$ cat src/rtl/g_alu_32.sv
// 32-bit ALU: ADD/SUB on a shared full-adder carry chain, logic ops and shifts,
// with the result and carry flag registered.

module g_alu_32_fa (
  input  logic a,
  input  logic b,
  input  logic cin,
  output logic s,
  output logic cout
);
  assign s    = a ^ b ^ cin;
  assign cout = (a & b) | (a & cin) | (b & cin);
endmodule

module g_alu_32_adder #(
  parameter int unsigned W = 32
) (
  input  logic [W-1:0] a,
  input  logic [W-1:0] b,
  input  logic         cin,
  output logic [W-1:0] sum,
  output logic         cout
);
  logic [W:0] c;

  assign c[0] = cin;

  for (genvar i = 0; i < W; i++) begin : g_chain
    g_alu_32_fa u_fa (
      .a    (a[i]),
      .b    (b[i]),
      .cin  (c[i]),
      .s    (sum[i]),
      .cout (c[i+1])
    );
  end

  assign cout = c[W];
endmodule

module g_alu_32 (
  input  logic        clk,
  input  logic        rst_n,
  input  logic [31:0] In1,
  input  logic [31:0] In2,
  input  logic        CI,
  input  logic [2:0]  A,
  output logic [31:0] FinalOut,
  output logic        CO
);
  typedef enum logic [2:0] {
    OP_ADD = 3'b000,
    OP_SUB = 3'b001,
    OP_AND = 3'b010,
    OP_OR  = 3'b011,
    OP_XOR = 3'b100,
    OP_NOR = 3'b101,
    OP_SLL = 3'b110,
    OP_SRL = 3'b111
  } op_e;

  op_e         op;
  logic        is_sub;
  logic [31:0] add_b;
  logic        add_cin;
  logic [31:0] add_sum;
  logic        add_cout;
  logic [31:0] result;
  logic        carry;

  assign op = op_e'(A);

  // SUB reuses the adder as In1 + ~In2 + ~CI, so CO reads as "no borrow".
  assign is_sub  = (op == OP_SUB);
  assign add_b   = is_sub ? ~In2 : In2;
  assign add_cin = is_sub ? ~CI  : CI;

  g_alu_32_adder #(.W(32)) u_adder (
    .a    (In1),
    .b    (add_b),
    .cin  (add_cin),
    .sum  (add_sum),
    .cout (add_cout)
  );

  always_comb begin
    result = '0;
    carry  = 1'b0;
    case (op)
      OP_ADD,
      OP_SUB: begin
        result = add_sum;
        carry  = add_cout;
      end
      OP_AND:  result = In1 & In2;
      OP_OR:   result = In1 | In2;
      OP_XOR:  result = In1 ^ In2;
      OP_NOR:  result = ~(In1 | In2);
      OP_SLL:  result = In1 << In2[4:0];
      OP_SRL:  result = In1 >> In2[4:0];
      default: result = '0;
    endcase
  end

  always_ff @(posedge clk or negedge rst_n) begin
    if (!rst_n) begin
      FinalOut <= '0;
      CO       <= 1'b0;
    end else begin
      FinalOut <= result;
      CO       <= carry;
    end
  end
endmodule

$ cat config.mk
export PLATFORM = asap7
export DESIGN_NAME = g_alu_32
export DESIGN_NICKNAME = d
export VERILOG_FILES = /design/src/rtl/g_alu_32.sv
export SDC_FILE = /design/constraint.sdc
export NUM_CORES = 1
export LEC_CHECK = 0
export BUFFER_PORTS_ARGS = -buffer_cell BUFx3_ASAP7_75t_R
export CAP_MARGIN = 20
export CORE_AREA = 1 1 13.1 22.2
export CORNER = BC
export CTS_CLUSTER_DIAMETER = 8
export DETAILED_ROUTE_END_ITERATION = 8
export DIE_AREA = 0 0 14.1 23.2
export PLACE_DENSITY = 0.7
export REMOVE_ABC_BUFFERS = 1
export SYNTH_ARGS = -nofsm -noshare
export SYNTH_HDL_FRONTEND = slang
export SYNTH_HIERARCHICAL = 1
export SYNTH_MINIMUM_KEEP_SIZE = 0
export SYNTH_SLANG_ARGS = --single-unit
$ cat constraint.sdc
# times in ps, capacitances in fF
create_clock -name clk -period 3990 [get_ports clk]
set_input_delay 598.5 -clock clk [delete_from_list [all_inputs] [get_ports clk]]
set_output_delay 598.5 -clock clk [all_outputs]
set_load 0.5 [all_outputs]
# After elaboration in Yosys (flattened, before gate mapping)
# Cells that the tools add are included.
dict set report op_classes {
  shift 2
  eq_ne 7
  n_div 0
  n_reduce_logical 2
  mul 0
  magnitude_cmp 0
  mux 4
  n_addsub 0
  n_bitwise 230
}
# cell count
set op_table {}
lappend op_table {{one-hot mux 32 bit (7 select lines)} 1}
lappend op_table {{bitwise AND 1 bit} 96}
lappend op_table {{NOT 32 bit} 2}
lappend op_table {{bitwise OR 1 bit} 64}
lappend op_table {{bitwise XOR 1 bit} 64}
lappend op_table {{bitwise AND 32 bit} 1}
lappend op_table {{two-way mux 32 bit} 1}
lappend op_table {{bitwise OR 32 bit} 1}
lappend op_table {{left shift 32 x 5 -> 32 bit} 1}
lappend op_table {{>> shifter 32 x 5 -> 32 bit} 1}
lappend op_table {{bitwise XOR 32 bit} 1}
lappend op_table {{== test 3 bit, second input constant} 4}
lappend op_table {{== test 3 x 2 -> 1 bit, second input constant} 2}
lappend op_table {{== test 3 x 1 -> 1 bit, second input constant} 1}
lappend op_table {{zero test 3 bit} 1}
lappend op_table {{two-way mux 1 bit} 2}
lappend op_table {{OR reduction 2 bit} 1}
lappend op_table {{NOT 1 bit} 1}
dict set report word_totals {
  mem_count 0
  mem_bits_ro 0
  ramBits 0
  latch_bits 0
  in_bits 70
  regBits 33
}

# Longest topological paths before layout
# Gate-level depths: netlist (run 1).
dict set report logic_depth {
  ltp_word 99
  depth_mapped 71
  ltp_nobuf 68
}

# Hierarchy
# The synthesis (run 1) kept the hierarchy.
# mod cells_each seq_area_each_um2 n_inst area_each_um2
set modules_own_cells {}
lappend modules_own_cells {g_alu_32 995 12.510 1 112.762}
lappend modules_own_cells {g_alu_32_fa 3 0.000 32 0.350}

# Worst setup path after synthesis (run 1)
# Ideal clock, no wire load.
dict set report synth_timing {
  path_kind {input port to flip-flop}
  from {input port A[0]}
  to {register FinalOut[31]}
  setup_time_ps 14.7
  arrival_time_ps 1692.7
  cell_stages 70
  slack_ps 2282.6
  path_buffers 4
  required_ps 3975.3
  path_cell_list {BUFx3 INVx2 BUFx2 OR3x1 BUFx2 BUFx2 XNOR2x2 FAx1 INVx3 FAx1 INVx3 FAx1 INVx3 FAx1 INVx3 FAx1 INVx3 FAx1 [... 34 more ...] INVx3 FAx1 INVx3 FAx1 INVx3 FAx1 INVx3 FAx1 INVx3 FAx1 INVx3 FAx1 INVx3 FAx1 INVx3 FAx1 INVx3 OA33x2}
}
# element line
set synth_rtl {}
lappend synth_rtl {{from (decl)} 47} ;# input logic [2:0] A,
lappend synth_rtl {{== test 3 x 1 -> 1 bit *} 74} ;# assign is_sub = (op == OP_SUB);
lappend synth_rtl {{two-way mux 32 bit *} 75} ;# assign add_b = is_sub ? ~In2 : In2;
lappend synth_rtl {{named net add_b[1]} 64} ;# logic [31:0] add_b;
lappend synth_rtl {{bitwise AND 1 bit} 12} ;# assign cout = (a & b) | (a & cin) | (b & cin);
lappend synth_rtl {{bitwise OR 1 bit} 12}
lappend synth_rtl {{bitwise OR 1 bit *} 12}
lappend synth_rtl {{named net u_adder.c[2]} 24} ;# logic [W:0] c;
lappend synth_rtl {{bitwise AND 1 bit} 12}
lappend synth_rtl {{[... 2 more ...]} -}
lappend synth_rtl {{named net u_adder.c[3]} 24}
lappend synth_rtl {{[... 3 more ...]} -}
lappend synth_rtl {{named net u_adder.c[4]} 24}
lappend synth_rtl {{[... 3 more ...]} -}
lappend synth_rtl {{named net u_adder.c[5]} 24}
lappend synth_rtl {{[... 3 more ...]} -}
lappend synth_rtl {{named net u_adder.c[6]} 24}
lappend synth_rtl {{[... 3 more ...]} -}
lappend synth_rtl {{named net u_adder.c[7]} 24}
lappend synth_rtl {{[... 3 more ...]} -}
lappend synth_rtl {{named net u_adder.c[8]} 24}
lappend synth_rtl {{[... 3 more ...]} -}
lappend synth_rtl {{named net u_adder.c[9]} 24}
lappend synth_rtl {{[... 3 more ...]} -}
lappend synth_rtl {{named net u_adder.c[10]} 24}
lappend synth_rtl {{[... 3 more ...]} -}
lappend synth_rtl {{named net u_adder.c[11]} 24}
lappend synth_rtl {{[... 3 more ...]} -}
lappend synth_rtl {{named net u_adder.c[12]} 24}
lappend synth_rtl {{[... 3 more ...]} -}
lappend synth_rtl {{named net u_adder.c[13]} 24}
lappend synth_rtl {{[... 3 more ...]} -}
lappend synth_rtl {{named net u_adder.c[14]} 24}
lappend synth_rtl {{[... 3 more ...]} -}
lappend synth_rtl {{named net u_adder.c[15]} 24}
lappend synth_rtl {{[... 3 more ...]} -}
lappend synth_rtl {{named net u_adder.c[16]} 24}
lappend synth_rtl {{[... 3 more ...]} -}
lappend synth_rtl {{named net u_adder.c[17]} 24}
lappend synth_rtl {{[... 3 more ...]} -}
lappend synth_rtl {{named net u_adder.c[18]} 24}
lappend synth_rtl {{[... 3 more ...]} -}
lappend synth_rtl {{named net u_adder.c[19]} 24}
lappend synth_rtl {{[... 3 more ...]} -}
lappend synth_rtl {{named net u_adder.c[20]} 24}
lappend synth_rtl {{[... 3 more ...]} -}
lappend synth_rtl {{named net u_adder.c[21]} 24}
lappend synth_rtl {{[... 3 more ...]} -}
lappend synth_rtl {{named net u_adder.c[22]} 24}
lappend synth_rtl {{[... 3 more ...]} -}
lappend synth_rtl {{named net u_adder.c[23]} 24}
lappend synth_rtl {{[... 3 more ...]} -}
lappend synth_rtl {{named net u_adder.c[24]} 24}
lappend synth_rtl {{[... 3 more ...]} -}
lappend synth_rtl {{named net u_adder.c[25]} 24}
lappend synth_rtl {{[... 3 more ...]} -}
lappend synth_rtl {{named net u_adder.c[26]} 24}
lappend synth_rtl {{[... 3 more ...]} -}
lappend synth_rtl {{named net u_adder.c[27]} 24}
lappend synth_rtl {{[... 3 more ...]} -}
lappend synth_rtl {{named net u_adder.c[28]} 24}
lappend synth_rtl {{[... 3 more ...]} -}
lappend synth_rtl {{named net u_adder.c[29]} 24}
lappend synth_rtl {{[... 3 more ...]} -}
lappend synth_rtl {{named net u_adder.c[30]} 24}
lappend synth_rtl {{bitwise AND 1 bit} 12}
lappend synth_rtl {{bitwise OR 1 bit} 12}
lappend synth_rtl {{bitwise OR 1 bit *} 12}
lappend synth_rtl {{named net u_adder.c[31]} 24}
lappend synth_rtl {{bitwise XOR 1 bit *} 11} ;# assign s = a ^ b ^ cin;
lappend synth_rtl {{named net add_sum[31]} 66} ;# logic [31:0] add_sum;
lappend synth_rtl {{one-hot mux 32 bit (7 select lines) *} 89} ;# case (op)
lappend synth_rtl {{named net result[31]} 68} ;# logic [31:0] result;
lappend synth_rtl {{to (signal assigned)} 110} ;# FinalOut <= result;
lappend synth_rtl {{to (decl)} 48} ;# output logic [31:0] FinalOut,
# Mark *: on every way through the listed nets, which the timed path passes. The rest lies on a longest branch.

# Worst setup path in the final report (run 1)
# Same ends and word-level chain as after synthesis.

==> impl_results.md, run 1 <==
- Max Cap Viol: 0
- Final setup TNS: 0 ps
- Max Root-Sink Buffers: 2
- Post-cts sizing count: 0
- Gr ovfl total: 0
- CP max stage delay: 59 ps
- Cell type with the largest total area after synthesis: OA211x2
- Via count: around 11000
- Post-synthesis cell count: ~1100
- Starting Density: around 49%
- Worst Setup Start Kind: primary input
- Critical path class: primary input to flip-flop
- Post-synth top cells: OA211x2 (151), BUFx2 (91), INVx1 (84)
- Die footprint: about 330 um2
- Inst Count DP: between 1000 and 1500
- First-pass GRT wire length: roughly 5.6 mm
- Post-layout min period: approximately 1800 ps
- Pin count of the biggest net entering global routing: 85
- Unrepaired setup endpoints after global routing: no
- Max-slew headroom: between 10 and 15%
- Die width: around 14 um
- Final period util: 45.09%
- Vias in the first global route: 9848
- Clock transition at the registers of the reported paths: ~19 ps
- Number of buffers created by CTS: 5
- Root Driver: BUFx4
- Post-Syn Area: between 100 and 150 um2
- Post-route ant nets: 0
- Power Density: 627.2 nW/um2
- Yosys warning total: 65
- Count leader, synth: OA211x2
- Vias per cell: around 8.7
- Fraction of layout cells with a size suffix above 1: 48.45%
- CP arrival: roughly 1800 ps
- Die height: approximately 23 um
- H-tree depth: 2
- Main combinational cell family by area after synthesis: compound AO/OA/AOI/OAI gates
- Post-synth top area share: about 14%
- Worst min path class: primary input to async pin
- Synth area leaders: OA211x2 (14%), DFFASRHQNx1 (10%), XNOR2x2 (5.8%), BUFx2 (5.4%), FAx1 (5.3%)
- Routed Wire Length: about 3.9 mm
- # DRC: 0
- Fin. Hold Viols: 0
- Drt pass-1 iters: 4
- Post-CTS Setup Inserts: 0
- GRT Util Overall: between 10% and 20%
- Maximum vdd drop: 0.1872 mV
- Worst Path Required: 4021 ps
- WP buf/inv: 34
- Maximum fanout along the worst path: between 40 and 50
- CP Capture Type: flip-flop
- Placed instance area: ~130 um2
- Total core area: about 250 um2
- Max-slew violation count: 0
- Register bit count reported by yosys: 33
- DRT iter0 DRCs: 380
- Area share of fa/ha/maj cells after synthesis: approximately 7.9%
- GP Congestion: ~0.69
- Achievable frequency: roughly 560 MHz
- Filler cells: 1496
- Sequential cell area fraction in the yosys report: a little over 10%
- Compound-Gate Fraction of Synth Area: 41.35%
- Post-synthesis async set-or-reset flop share: 100.0%
- # rows: around 80
- # diodes: 0
- Simple-Gate Fraction of Synth Area: approximately 18%
- Least-Margin Pin Slew: between 200 and 300 ps
- Synth Flop Type: DFFASRHQNx1
- Area grow syn2layout: 5.481%
- Number of cells in the finished layout apart from fillers: between 1000 and 1500
- CP top delay family: adder cells
- Boundary Pins: 103
- CP max-delay cell: INVx2
- Outcome: finished, final reports clean
- Design area: between 100 and 150 um2
- Setup violators final: 0
- Hold slack: between 500 and 600 ps
- DP HPWL: slightly below 3 mm
- Post-synth cell types: 46
- CTS tree: done
- P_leak: slightly below 0.08 uW
- Mean area per synthesized cell: between 0.1 and 0.15 um2
- Final nets: around 1200
- Hold buffer count at cts: 0
- Xor/xnor share of the synthesized area: ~8.3%
- CTS sink count: 33
- IO Port Bufs: about 100
- Routed WL per cell: between 3 and 4 um
placed cells by master (no fill, tap or decap), drive strengths merged, types with 32 or more instances in the layout:
master       n
OA211      151
BUF        117
DFFASRHQN   33
OR3         73
AO21        76
OAI21       44
TIEHI       33
NAND2       54
OA21        47
XNOR2       45
FA          32
INV        152
path summary, 6_finish.rpt:
check	to	startpoint	cells after the start	slack, ps
worst max-delay path	FinalOut[31]	A[0]	68	2191
worst min-delay path	FinalOut[0]	rst_n	1	557
max in group asynchronous	FinalOut[22]	rst_n	1	3406
min in group clk	CO	In1[31]	4	595
layout make-up:
| cell class | instances | area (um2) | area share, % |
|---|---|---|---|
| well taps | 156 | 4.549 | 3.479 |
| flip-flops and latches | 33 | 12.51 | 9.567 |
| clock inverters | 3 | 0.2624 | 0.2007 |
| tie cells | 33 | 1.443 | 1.104 |
| clock buffers | 5 | 0.5103 | 0.3903 |
| repair buffers | 112 | 9.798 | 7.493 |
| multi-input cells | 792 | 93.28 | 71.34 |
| inverters | 149 | 8.398 | 6.423 |
metal layers:
metal | up-vias | global-route usage (%) | share of wire [%] | wire [um]
M1 | 3892 | - | - | -
M3 | 984 | 30.87 | 53 | 2040
M5 | 0 | 8.546 | 9.0 | 350
M6 | 0 | 0 | 0 | 0
M4 | 174 | 2.384 | 10 | 402
M2 | 6103 | 25.97 | 28 | 1078
M7 | - | 0 | 0 | 0
cells by family (layout without fill, tap and decap cells):
family                     Yosys count  count (layout)
adders and majority gates           57              57
xor gates and xnor gates            64              64
AOI/OAI and AO/OA                  431             431
and+or+nand+nor                    240             240
other                                1              33
buffers and inverters              265             269
DFF                                 33              33
report_power, final:
part | internal, uW | leakage, uW | total (uW) | switching, uW
sequential | 12.6 | 0.00380 | 13.1 | 0.551
combinational | 28.9 | 0.0743 | 60.1 | 31.1
clock | 3.50 | 0.000576 | 8.78 | 5.28
sequential cells by signal, indices dropped and copies added, names as in the netlist:
register,count
FinalOut,32
CO,1
metrics by stage:
step	util (%)	worst slack, ps	power (uW)
floorplan	-	2231	55.92
detailed placement	51.25	2159	72.73
global placement	51.25	2167	72.42
global route	51.56	2148	84.18
CTS	51.56	2202	81.40
finish	51.56	2191	82.01
Note: power is estimated with default switching activity, not from simulation.
==> inputs of run 2 (changes only) <==
--- a/config.mk
+++ b/config.mk
@@ -12,7 +12,7 @@
 export CTS_CLUSTER_DIAMETER = 8
 export DETAILED_ROUTE_END_ITERATION = 8
 export DIE_AREA = 0 0 14.1 23.2
-export PLACE_DENSITY = 0.7
+export PLACE_DENSITY = 0.73
 export REMOVE_ABC_BUFFERS = 1
 export SYNTH_ARGS = -nofsm -noshare
 export SYNTH_HDL_FRONTEND = slang
==> constraint.sdc (replaced) <==
# times in ps, capacitances in fF
create_clock -name clk -period 1450 [get_ports clk]
set_input_delay 217.5 -clock clk [delete_from_list [all_inputs] [get_ports clk]]
set_output_delay 217.5 -clock clk [all_outputs]
set_load 0.5 [all_outputs]
==> run 2 against run 1 <==
Against the previous run:
- worst hold slack worse by 380 ps
- die area unchanged
- cell count up 0.23%
- sequential share of layout area about the same
- final area up 0.25%
- count of clock-buffer cells in the layout unchanged
- global-route usage about the same
- routed wire length up 0.10%
- flip-flop and latch count unchanged
- combinational power rose to 2.8 times the previous value
==> impl_results.md, run 2 (synthesized netlist as in run 1, its figures left out) <==
- Outcome: finished, final reports clean
- Worst Path Required: 1479 ps (-2541 ps)
- Post-layout min period: 1292 ps
- Number of flip-flops in the largest register: 32 (unchanged)
- Worst min path class: primary input to async pin
- Most common cell after layout, fill and taps aside: OA211x2
- Least-Margin Pin Slew: 254.7 ps (-20.89 ps)
- Biggest regs: FinalOut: 32 flops, CO: 1 flops
- Pre-CTS setup slack: 108.4 ps (-2050 ps)
- Starting Density: 48.88% (unchanged)
- NetSw: 102.1 uW (+180%)
- Inst Count DP: 1278 (+0.24%)
- Die width: 14.10 um (unchanged)
- Vias per cell: 8.822 (+1.5%)
- Clock transition at the registers of the reported paths: 18 ps (about the same)
- Final setup TNS: 0 ps (unchanged)
- Post-CTS Setup Inserts: 0 (unchanged)
- Worst Setup Start Kind: primary input
- Clk pwr share: 10.7% (about the same)
- DRT iter0 DRCs: 376 (-1.1%)
- Power Density: 1724 nW/um2 (+170%)
- CP max-delay cell: FAx1
- GRT Util Overall: 14.00% (+0.022 points)
- Power, Total: 225.9 uW (+180%)
- Total core area: 253.6 um2 (unchanged)
- Pin count of the biggest net entering global routing: 86 (+1.2%)
- Vias in the first global route: 9854 (+0.061%)
- Reg power frac: 16.1% (about the same)
- Hold buffer count at cts: 0 (unchanged)
- Max-slew violation count: 0 (unchanged)
- IO Port Bufs: 102 (unchanged)
- CTS sink count: 33 (unchanged)
- First-pass GRT wire length: 5.582 mm (+0.45%)
- Critical path class: primary input to flip-flop
- Final nets: 1231 (+0.24%)
- CTS tree: done
- Number of buffers created by CTS: 5 (unchanged)
- Via count: 11350 (+1.7%)
- Max-slew headroom: 20.40% (+6.5 points)
- Post-cts sizing count: 0 (unchanged)
- Unrepaired setup endpoints after global routing: no
- Final setup margin: 158.2 ps (-2033 ps)
- Net Sw Frac: 45.21% (+0.15 points)
- Routed WL per cell: 3.014 um (-0.13%)
- # DRC: 0 (unchanged)
- Boundary Pins: 103 (unchanged)
- Root Driver: BUFx4
- Final period util: about nine tenths
- Logic gate share of total power: 73.3% (about the same)
- Maximum fanout along the worst path: 4 (-90%)
- # rows: 78 (unchanged)
- H-tree depth: 2 (unchanged)
- DP HPWL: 2.989 mm (+1.1%)
- Maximum vdd drop: 0.6736 mV (+260%)
- CP max stage delay: 46 ps (-13 ps)
- Gr ovfl total: 0 (unchanged)
- Fin. Hold Viols: 0 (unchanged)
- Biggest register: FinalOut
- CP arrival: 1321 ps (-509 ps)
- Filler cells: 1449 (-3.1%)
- GP Congestion: 0.6892 (-0.81%)
- Post-route ant nets: 0 (unchanged)
- Die height: 23.20 um (unchanged)
- Max Root-Sink Buffers: 2 (unchanged)
- CP Capture Type: flip-flop
- Fin util: 51.68% (+0.13 points)
- P_int: 123.7 uW (+180%)
- Number of cells in the finished layout apart from fillers: 1286 (+0.23%)
- Die footprint: 327.1 um2 (unchanged)
- P_leak: 0.07891 uW (+0.33%)
- Fraction of layout cells with a size suffix above 1: 48.58% (+0.14 points)
- Area grow syn2layout: 5.740%
- Max Cap Viol: 0 (unchanged)
- Drt pass-1 iters: 4 (unchanged)
- Most frequent cells in the layout: OA211x2 (151), BUFx3 (114), INVx1 (84)
- Achievable frequency: 774.1 MHz
- Routed Wire Length: 3.876 mm (+0.10%)
- Setup violators final: 0 (unchanged)
- # diodes: 0 (unchanged)
## run 2: path summary, 6_finish.rpt
kind	start	end	slack [ps]
max	A[0]	FinalOut[31]	158
max in group asynchronous	rst_n	FinalOut[17]	1246
min in group clk	In1[0]	FinalOut[16]	216
min	rst_n	FinalOut[16]	175
## run 2: stage by stage
stage          area [um2]  hold slack, ps
2_1_floorplan       115.6           200.6
5_1_grt             131.1           177.3
6_report            131.1           175.3
4_1_cts             131.1           179.4
3_3_place_gp        130.3           226.2
3_5_place_dp        130.3           226.4
## run 2: power groups by stage
stage / combinational, uW / sequential [uW] / clock [uW]
floorplan: 117 / 36.7 / 0
global placement: 162 / 37.1 / 0
detailed placement: 163 / 37.2 / 0
CTS: 163 / 36.4 / 24.1
global route: 170 / 36.6 / 25.0
finish: 166 / 36.3 / 24.1
## run 2: layout make-up
cell class | count | area (um2) | area share [%]
multi-input combinational | 792 | 93.28 | 71.17
sequential | 33 | 12.51 | 9.544
timing repair buffer | 115 | 10.12 | 7.720
inverter | 149 | 8.398 | 6.407
tap | 156 | 4.549 | 3.471
tie | 33 | 1.443 | 1.101
clock buffer | 5 | 0.5103 | 0.3893
clock inverter | 3 | 0.2624 | 0.2002
## run 2: worst max-delay path, delay by kind of cell
| family | cells | cell delay [ps] |
|---|---|---|
| AOI/OAI and AO/OA | 1 | 18 |
| xor gates and xnor gates | 1 | 27 |
| adders and majority gates | 32 | 738 |
| buffers and inverters | 34 | 274 |
| and+or+nand+nor | 1 | 34 |
## run 2: per-layer routing
metal | routed length (um) | global-route usage [%] | up-vias | share of wire (%)
M7 | 0 | 0 | - | 0
M5 | 310 | 6.937 | 2 | 8.0
M2 | 1010 | 25.57 | 6201 | 26
M1 | - | - | 3899 | -
M3 | 2130 | 32.51 | 1053 | 55
M4 | 425 | 2.348 | 188 | 11
M6 | 1 | 0 | 2 | 0.026
==> inputs of run 3 (changes only) <==
--- a/config.mk
+++ b/config.mk
@@ -13,6 +13,7 @@
 export DETAILED_ROUTE_END_ITERATION = 8
 export DIE_AREA = 0 0 14.1 23.2
 export PLACE_DENSITY = 0.73
+export RECOVER_POWER = 50
 export REMOVE_ABC_BUFFERS = 1
 export SYNTH_ARGS = -nofsm -noshare
 export SYNTH_HDL_FRONTEND = slang
==> run 3 against run 2 <==
Against the previous run:
- final area fell by 0.19%
- worst setup slack did not move
- via count barely moved
- critical path depth did not move
- fmax did not move
- global-route usage did not move
- combinational power barely moved
- sequential share of layout area barely moved
- first-iteration DRC count did not move
- critical path type unchanged
- critical endpoint unchanged
- largest power group unchanged
==> impl_results.md, run 3 (synthesized netlist as in run 1, its figures left out) <==
- Inst Count DP: 1278 (unchanged)
- Post-cts sizing count: 0 (unchanged)
- Register area: 12.51 um2 (unchanged)
- Post-route ant nets: 0 (unchanged)
- DRT iter0 DRCs: 376 (unchanged)
- Final nets: 1231 (unchanged)
- Power Density: 1719 nW/um2 (-0.29%)
- Vias per cell: 8.821 (about the same)
- Worst Setup Start Kind: primary input
- Post-layout min period: 1292 ps (unchanged)
- Multi-input gate area: 93.28 um2 (unchanged)
- Drt pass-1 iters: 4 (unchanged)
- CP Capture Type: flip-flop
- Maximum fanout along the worst path: 4 (unchanged)
- Number of cells in the finished layout apart from fillers: 1286 (unchanged)
- Fraction of layout cells with a size suffix above 1: 48.58% (unchanged)
- Achievable frequency: 774.1 MHz (unchanged)
- Routed Wire Length: 3.877 mm (about the same)
- Root Driver: BUFx4
- Die width: 14.10 um (unchanged)
- Starting Density: 48.88% (unchanged)
- Max-slew violation count: 0 (unchanged)
- CTS sink count: 33 (unchanged)
- Number of buffers created by CTS: 5 (unchanged)
- H-tree depth: 2 (unchanged)
- Pre-CTS setup slack: 108.4 ps (unchanged)
- CP arrival: 1321 ps (about the same)
- Max Cap Viol: 0 (unchanged)
- Critical path class: primary input to flip-flop
- Power, Total: 224.8 uW (-0.48%)
- Worst min path class: primary input to async pin
- Worst Path Required: 1479 ps (about the same)
- Biggest register: FinalOut
- CP top delay family: adder cells
- CTS tree: done
- Post-CTS Setup Inserts: 0 (unchanged)
- Crit path from: A[0]
- Routed WL per cell: 3.015 um (about the same)
- Gr ovfl total: 0 (unchanged)
- DP HPWL: 2.989 mm (unchanged)
- # rows: 78 (unchanged)
- Least-Margin Pin Slew: 254.7 ps (unchanged)
- Vias in the first global route: 9854 (unchanged)
- Total core area: 253.6 um2 (unchanged)
- Via count: 11340 (-0.0088%)
- Maximum vdd drop: 0.6731 mV (about the same)
- Most frequent cells in the layout: OA211x2 (151), BUFx3 (97), INVx1 (84)
- Unrepaired setup endpoints after global routing: no
- Final period util: 89.09% (unchanged)
- Pin count of the biggest net entering global routing: 86 (unchanged)
- Most common cell after layout, fill and taps aside: OA211x2
- Max-slew headroom: 20.40% (unchanged)
- Fin util: 51.59% (-0.098 points)
- Biggest regs: FinalOut: 32 flops, CO: 1 flops
- GRT Util Overall: 14.00% (unchanged)
- Area grow syn2layout: 5.540%
- Filler cells: 1454 (+0.35%)
- # DRC: 0 (unchanged)
- Final setup TNS: 0 ps (unchanged)
- # diodes: 0 (unchanged)
- CP max stage delay: 46 ps (about the same)
- Boundary Pins: 103 (unchanged)
- Fin. Hold Viols: 0 (unchanged)
- Number of flip-flops in the largest register: 32 (unchanged)
- P_leak: 0.07855 uW (-0.46%)
- Final setup margin: 158.2 ps (unchanged)
- Outcome: finished, final reports clean
- CP max-delay cell: FAx1
- Setup violators final: 0 (unchanged)
- IO Port Bufs: 102 (unchanged)
- Max Root-Sink Buffers: 2 (unchanged)
- WP buf/inv: 34 (unchanged)
- Die height: 23.20 um (unchanged)
- Hold buffer count at cts: 0 (unchanged)
- GP Congestion: 0.6892 (unchanged)
- First-pass GRT wire length: 5.582 mm (unchanged)
- Die footprint: 327.1 um2 (unchanged)
- Clock transition at the registers of the reported paths: 18 ps (about the same)
-- run 3: report_power, final --
group / leakage, uW / internal, uW / total (uW) / switching, uW
clock: 0.000576 / 9.63 / 24.1 / 14.4
sequential: 0.00380 / 34.6 / 36.3 / 1.74
combinational: 0.0742 / 78.5 / 164 / 85.8
total: 0.0785 / 123 / 225 / 102
-- run 3: worst max path at each step --
stage                         to  slack, ps  cells after the start
floorplan           FinalOut[31]         72                     68
global placement    FinalOut[31]        111                     69
detailed placement  FinalOut[31]        108                     69
CTS                 FinalOut[31]        149                     69
global route        FinalOut[31]        105                     69
finish              FinalOut[31]        158                     69
-- run 3: metrics by stage --
stage,area [um2],hold WS (ps)
final,130.8,185.0
after detailed placement,130.3,226.4
after CTS,131.1,179.4
after floorplan,115.6,200.6
after global placement,130.3,226.2
after global routing,130.8,188.9
-- run 3: layer usage --
| metal | wire (um) | part of all wire, % | up-vias | track usage (%) |
|---|---|---|---|---|
| M1 | - | - | 3899 | - |
| M2 | 1010 | 26 | 6200 | 25.57 |
| M3 | 2130 | 55 | 1053 | 32.51 |
| M4 | 425 | 11 | 188 | 2.348 |
| M5 | 310 | 8.0 | 2 | 6.937 |
| M6 | 1 | 0.026 | 2 | 0 |
| M7 | 0 | 0 | - | 0 |
-- run 3: cell type report --
type | count | area share [%]
multi-input combinational | 792 | 71.30
sequential | 33 | 9.562
timing repair buffer | 115 | 7.545
inverter | 149 | 6.419
tap | 156 | 3.477
tie | 33 | 1.103
clock buffer | 5 | 0.3901
clock inverter | 3 | 0.2006
